### src/rtl/mc_maindec_pkg.sv
// Shared encodings for the multicycle main decoder, ALU decoder and datapath.
package mc_maindec_pkg;

    // Controller states; values 12..15 are unused and recover to fetch.
    typedef enum logic [3:0] {
        StFetch   = 4'd0,
        StDecode  = 4'd1,
        StMemAdr  = 4'd2,
        StMemRd   = 4'd3,
        StMemWb   = 4'd4,
        StMemWr   = 4'd5,
        StRtypeEx = 4'd6,
        StRtypeWb = 4'd7,
        StBeqEx   = 4'd8,
        StAddiEx  = 4'd9,
        StAddiWb  = 4'd10,
        StJEx     = 4'd11
    } state_e;

    localparam logic [5:0] OP_RTYPE = 6'b000000;
    localparam logic [5:0] OP_LW    = 6'b100011;
    localparam logic [5:0] OP_SW    = 6'b101011;
    localparam logic [5:0] OP_BEQ   = 6'b000100;
    localparam logic [5:0] OP_ADDI  = 6'b001000;
    localparam logic [5:0] OP_J     = 6'b000010;

    localparam logic [1:0] ALUOP_ADD   = 2'b00;
    localparam logic [1:0] ALUOP_SUB   = 2'b01;
    localparam logic [1:0] ALUOP_FUNCT = 2'b10;

    localparam logic [1:0] ALUSRCB_REG   = 2'b00;
    localparam logic [1:0] ALUSRCB_FOUR  = 2'b01;
    localparam logic [1:0] ALUSRCB_IMM   = 2'b10;
    localparam logic [1:0] ALUSRCB_IMMSH = 2'b11;

    localparam logic [1:0] PCSRC_ALU    = 2'b00;
    localparam logic [1:0] PCSRC_ALUOUT = 2'b01;
    localparam logic [1:0] PCSRC_JUMP   = 2'b10;

    // 15-bit control word produced for every state.
    typedef struct packed {
        logic       iord;
        logic       alusrca;
        logic       regdst;
        logic       memtoreg;
        logic       irwrite;
        logic       pcwrite;
        logic       branch;
        logic       memwrite;
        logic       regwrite;
        logic [1:0] alusrcb;
        logic [1:0] pcsrc;
        logic [1:0] aluop;
    } ctrl_t;

    function automatic logic op_supported(input logic [5:0] op);
        case (op)
            OP_RTYPE, OP_LW, OP_SW, OP_BEQ, OP_ADDI, OP_J: op_supported = 1'b1;
            default:                                      op_supported = 1'b0;
        endcase
    endfunction

endpackage

### src/rtl/mc_maindec_outdec.sv
// State to control-word decoder for the multicycle main decoder.
module mc_maindec_outdec
    import mc_maindec_pkg::*;
(
    input  state_e state,
    output ctrl_t  ctrl
);

    // Moore decode; anything not set for a state (or an unused encoding) stays 0.
    always_comb begin
        ctrl = '0;
        case (state)
            StFetch: begin
                ctrl.alusrcb = ALUSRCB_FOUR;
                ctrl.irwrite = 1'b1;
                ctrl.pcwrite = 1'b1;
            end
            StDecode: ctrl.alusrcb = ALUSRCB_IMMSH;
            StMemAdr: begin
                ctrl.alusrca = 1'b1;
                ctrl.alusrcb = ALUSRCB_IMM;
            end
            StMemRd: ctrl.iord = 1'b1;
            StMemWb: begin
                ctrl.memtoreg = 1'b1;
                ctrl.regwrite = 1'b1;
            end
            StMemWr: begin
                ctrl.iord     = 1'b1;
                ctrl.memwrite = 1'b1;
            end
            StRtypeEx: begin
                ctrl.alusrca = 1'b1;
                ctrl.aluop   = ALUOP_FUNCT;
            end
            StRtypeWb: begin
                ctrl.regdst   = 1'b1;
                ctrl.regwrite = 1'b1;
            end
            StBeqEx: begin
                ctrl.alusrca = 1'b1;
                ctrl.aluop   = ALUOP_SUB;
                ctrl.pcsrc   = PCSRC_ALUOUT;
                ctrl.branch  = 1'b1;
            end
            StAddiEx: begin
                ctrl.alusrca = 1'b1;
                ctrl.alusrcb = ALUSRCB_IMM;
            end
            StAddiWb: ctrl.regwrite = 1'b1;
            StJEx: begin
                ctrl.pcsrc   = PCSRC_JUMP;
                ctrl.pcwrite = 1'b1;
            end
            default: ctrl = '0;
        endcase
    end

endmodule

### src/rtl/mc_maindec.sv
// Multicycle main decoder: state register, next-state logic, sticky illegal flag.
module mc_maindec
    import mc_maindec_pkg::*;
(
    input  logic       clk,
    input  logic       reset,
    input  logic [5:0] op,
    output logic       iord,
    output logic       alusrca,
    output logic       regdst,
    output logic       memtoreg,
    output logic       irwrite,
    output logic       pcwrite,
    output logic       branch,
    output logic       memwrite,
    output logic       regwrite,
    output logic [1:0] alusrcb,
    output logic [1:0] pcsrc,
    output logic [1:0] aluop,
    output logic       illegal
);

    state_e state_q, state_d;
    logic   illegal_q;
    ctrl_t  ctrl;

    // Next-state selection; op is only consulted in decode and memory-address states.
    always_comb begin
        state_d = StFetch;
        case (state_q)
            StFetch:  state_d = StDecode;
            StDecode: begin
                case (op)
                    OP_LW, OP_SW: state_d = StMemAdr;
                    OP_RTYPE:     state_d = StRtypeEx;
                    OP_BEQ:       state_d = StBeqEx;
                    OP_ADDI:      state_d = StAddiEx;
                    OP_J:         state_d = StJEx;
                    default:      state_d = StFetch;
                endcase
            end
            StMemAdr:  state_d = (op == OP_SW) ? StMemWr : StMemRd;
            StMemRd:   state_d = StMemWb;
            StRtypeEx: state_d = StRtypeWb;
            StAddiEx:  state_d = StAddiWb;
            default:   state_d = StFetch;
        endcase
    end

    // State register and sticky illegal-opcode flag.
    always_ff @(posedge clk or posedge reset) begin
        if (reset) begin
            state_q   <= StFetch;
            illegal_q <= 1'b0;
        end else begin
            state_q <= state_d;
            if (state_q == StDecode && !op_supported(op)) begin
                illegal_q <= 1'b1;
            end
        end
    end

    mc_maindec_outdec u_outdec (
        .state (state_q),
        .ctrl  (ctrl)
    );

    // Mux selects pass straight through; write enables are held off during reset so no
    // write can land while the machine is being forced back to fetch.
    assign iord     = ctrl.iord;
    assign alusrca  = ctrl.alusrca;
    assign regdst   = ctrl.regdst;
    assign memtoreg = ctrl.memtoreg;
    assign alusrcb  = ctrl.alusrcb;
    assign pcsrc    = ctrl.pcsrc;
    assign aluop    = ctrl.aluop;
    assign irwrite  = ctrl.irwrite  & ~reset;
    assign pcwrite  = ctrl.pcwrite  & ~reset;
    assign branch   = ctrl.branch   & ~reset;
    assign memwrite = ctrl.memwrite & ~reset;
    assign regwrite = ctrl.regwrite & ~reset;
    assign illegal  = illegal_q;

endmodule

### config.mk
export PLATFORM = ihp-sg13g2
export DESIGN_NAME = mc_maindec
export DESIGN_NICKNAME = d
export VERILOG_FILES = /design/src/rtl/mc_maindec_pkg.sv /design/src/rtl/mc_maindec_outdec.sv /design/src/rtl/mc_maindec.sv
export SDC_FILE = /design/constraint.sdc
export NUM_CORES = 1
export LEC_CHECK = 0
export BUFFER_PORTS_ARGS = -buffer_cell sg13g2_buf_4
export CORE_AREA = 18 18 81 84
export CTS_CLUSTER_SIZE = 5
export DETAILED_ROUTE_END_ITERATION = 8
export DIE_AREA = 0 0 99 102
export SYNTH_ARGS = -nofsm -noshare
export SYNTH_HDL_FRONTEND = slang
export SYNTH_SLANG_ARGS = --single-unit
### constraint.sdc
create_clock -name clk -period 2.6 [get_ports clk]
set_clock_uncertainty 0.2 [all_clocks]
set_input_delay 0.78 -clock clk [delete_from_list [all_inputs] [get_ports clk]]
set_output_delay 0.78 -clock clk [all_outputs]
set_load 0.01 [all_outputs]
==> impl_results.md <==
* Vias at 548
* Worst hold-check path type: reg2reg
* CP max stage cell: nor4_1
* Mapped Cells at roughly 70
* Worst path most repeated cell: buf_4
* Rows at 17
* Critical path startpoint category: primary input
* Slack of the critical path at roughly 0.47 ns
* Leakage at approximately 180 nW
* Post-CTS setup buffers at 0
* Clk slew on worst S/H paths at ~0.030 ns
* RSZ-0062 raised after global routing: false
* GR Util Metal2 at 0.09121
* GR Util Metal4 at 0
* Post-synthesis sequential area ratio at 0.2778
* Place WS at between 0.4 and 0.5 ns
* VDD IR max at approximately 0.0023 V
* CTS tree: built
* Final worst path period share at 0.8211
* Multi-input gate area at ~570 um2
* Max-fanout violation count at 0
* Reg area at between 200 and 250 um2
* CP required at approximately 1.6 ns
* Syn_nets at 77
* N_diodes at 0
* Initial antenna violation count at 0
* Gr usage total at 0.03358
* First-pass GRT wire length at 3.729 mm
* # Max-Cap Violations at 0
* Share of cells above drive strength 1 at 0.3474
* Seq cells post-synth at 5
* Pwr/cell area at around 310 nW/um2
* Fmax at around 470 MHz
* Synth unique cells at 28
* Commonest non-fill, non-tap cell in the layout: buf_4
* DRT Pass-1 Iters at 3
* Max clock buf depth at 2
* Synthesized area at about 880 um2
* Metal3 usage at 0.04757
* Die Ht at slightly above 100 um
* Largest net degree at the start of global routing at 9
* Filler instances at about 280
* H-tree levels at 1
* Most frequent cells in the layout: buf_4 (23), nor3_1 (8), nor2_1 (7)
* Ports at 24
* Well Taps at 0
* DRC Markers at 0
* Total clock sinks at 5
* Skew-Pair Late Insertion Delay at roughly 0.14 ns
* Kind of critical path: in2out
* Avg Cell Area, Syn at around 13 um2
* Combinational power share at 0.497
* Switch Pwr at ~0.14 mW
* Area grow syn2layout at 38.68%
* Max-slew headroom at 0.9211
* HPWL after DPL at 1.782 mm
* Initial Util at 0.2199
* Pint at roughly 0.24 mW
* DRC violation total after the first TritonRoute iteration at 33
* Worst-path cell chain: buf_4 > nor4_1 > buf_4
* Area after DPL at roughly 1200 um2
* Layer with the highest usage: Metal2
* Num CTS Buffers at 3
* Final GP Congestion at roughly 0.52
* Placeable Area at between 4000 and 5000 um2
* Die footprint at roughly 10000 um2
* Endpoints failing setup at 0
* IO buf count at 23
* CTS Hold Bufs at 0
* Final Max Slew Viols at 0
* Worst slew pin tran at between 0.15 and 0.2 ns
* Via density at 5.768
* CTS resizes at 0
* Clock share of power at 0.115
* Design area at between 1000 and 1500 um2
* GRT overflow at 0
* Avg WL per Cell at ~23 um
* Status: completed
* Clock Tree Root: buf_2
* Seq pwr share at 0.388
* Detail Route Antenna Nets at 0
* Crit. End Element: output port
* Critical Path Fanout Max at 6
* Die Width at 99 um
* Final hold viol count at 0
* # nets final at 104
* Period minus WS final at 2.135 ns
* Final TNS setup at 0 ns
* Crit-path max cell delay at about 0.16 ns
* Yosys warns at 1
* Switching share of power at 0.3606
* Vias in the first global route at 614
* Critical path data arrival time at about 1.2 ns
* Total Wirelength at ~2.2 mm
## cell usage after synthesis
cell      count  share of area
nor2b_1       3          0.031
xor2_1        1          0.016
buf_8         1          0.027
nand3b_1      1          0.014
a21oi_1       5          0.051
inv_1         3          0.019
o21ai_1       3          0.031
buf_1         1         0.0082
and4_1        1          0.016
nor2b_2       2          0.029
nor2_1        7          0.058
and2_1        2          0.021
nand3_1       5          0.051
nor3_1        8          0.082
buf_2         1          0.010
nand2_1       4          0.033
a221oi_1      2          0.033
nor4_1        2          0.025
inv_4         1          0.012
mux2_1        1          0.021
dfrbpq_1      5           0.28
nand2_2       1          0.012
xnor2_1       1          0.016
nor2_2        1          0.012
nand4_1       2          0.025
nand2b_1      3          0.031
nor4_2        1          0.025
or2_2         1          0.012
## final cells by class
cell class                      instances  share of cell area
Timing Repair Buffer                   25              0.2849
Clock inverter                          1            0.004451
Clock buffer                            3             0.02226
Sequential cell                         5              0.2003
Multi-Input combinational cell         57              0.4659
Inverter                                4             0.02226
## metrics by stage
stage	instances	hold WS, ns	power (mW)	utilization
final	95	0.08901	0.3777	0.3050
after global routing	95	0.1331	0.4097	0.3050
after CTS	95	0.09836	0.3808	0.3050
after detailed placement	91	0.09289	0.3363	0.2968
after global placement	91	0.08178	0.3320	0.2968
after floorplan	69	0.08909	0.2521	-
## critical path, delay by kind of cell
family        cells  cell delay, ns
simple gates      1            0.16
buf+inv           2            0.22
## state kept, by name (all words and copies together) (netlist names)
signal   count
illegal      1
state_q      4
## power by group through the flow
stage / Sequential, mW / Combinational (mW) / Clock [mW]
2_1_floorplan: 0.140 / 0.112 / 0
3_3_place_gp: 0.147 / 0.185 / 0
3_5_place_dp: 0.148 / 0.189 / 0
4_1_cts: 0.147 / 0.190 / 0.0445
5_1_grt: 0.149 / 0.211 / 0.0495
6_report: 0.147 / 0.188 / 0.0434
## cell families (layout without fill, tap and decap cells)
logic type	Yosys count	after routing	share of synthesized area
AOI/OAI and AO/OA	10	10	0.1152
xor gates and xnor gates	2	2	0.03292
buffers and inverters	7	33	0.07613
DFF	5	5	0.2778
muxes	1	1	0.02058
and+or+nand+nor	44	44	0.4774
## path summary, 6_finish.rpt
check / start / to / slack [ns] / depth (start not counted)
worst max register to register: state_q[1] / state_q[1] / 1.49 / 4
min in group asynchronous: reset / state_q[3] / 0.76 / 2
worst min-delay path: illegal / illegal / 0.09 / 1
worst max-delay path: reset / irwrite / 0.47 / 3
worst min register to register: illegal / illegal / 0.09 / 1
max in group asynchronous: reset / illegal / 1.42 / 2
## per-layer routing
metal	share of wire	wire, um	vias to the layer above
Metal5	0	0	-
Metal4	0	0	0
Metal3	0.46	1002	0
Metal2	0.54	1159	247
Metal1	-	-	301
(Power assumes the default switching activity.)
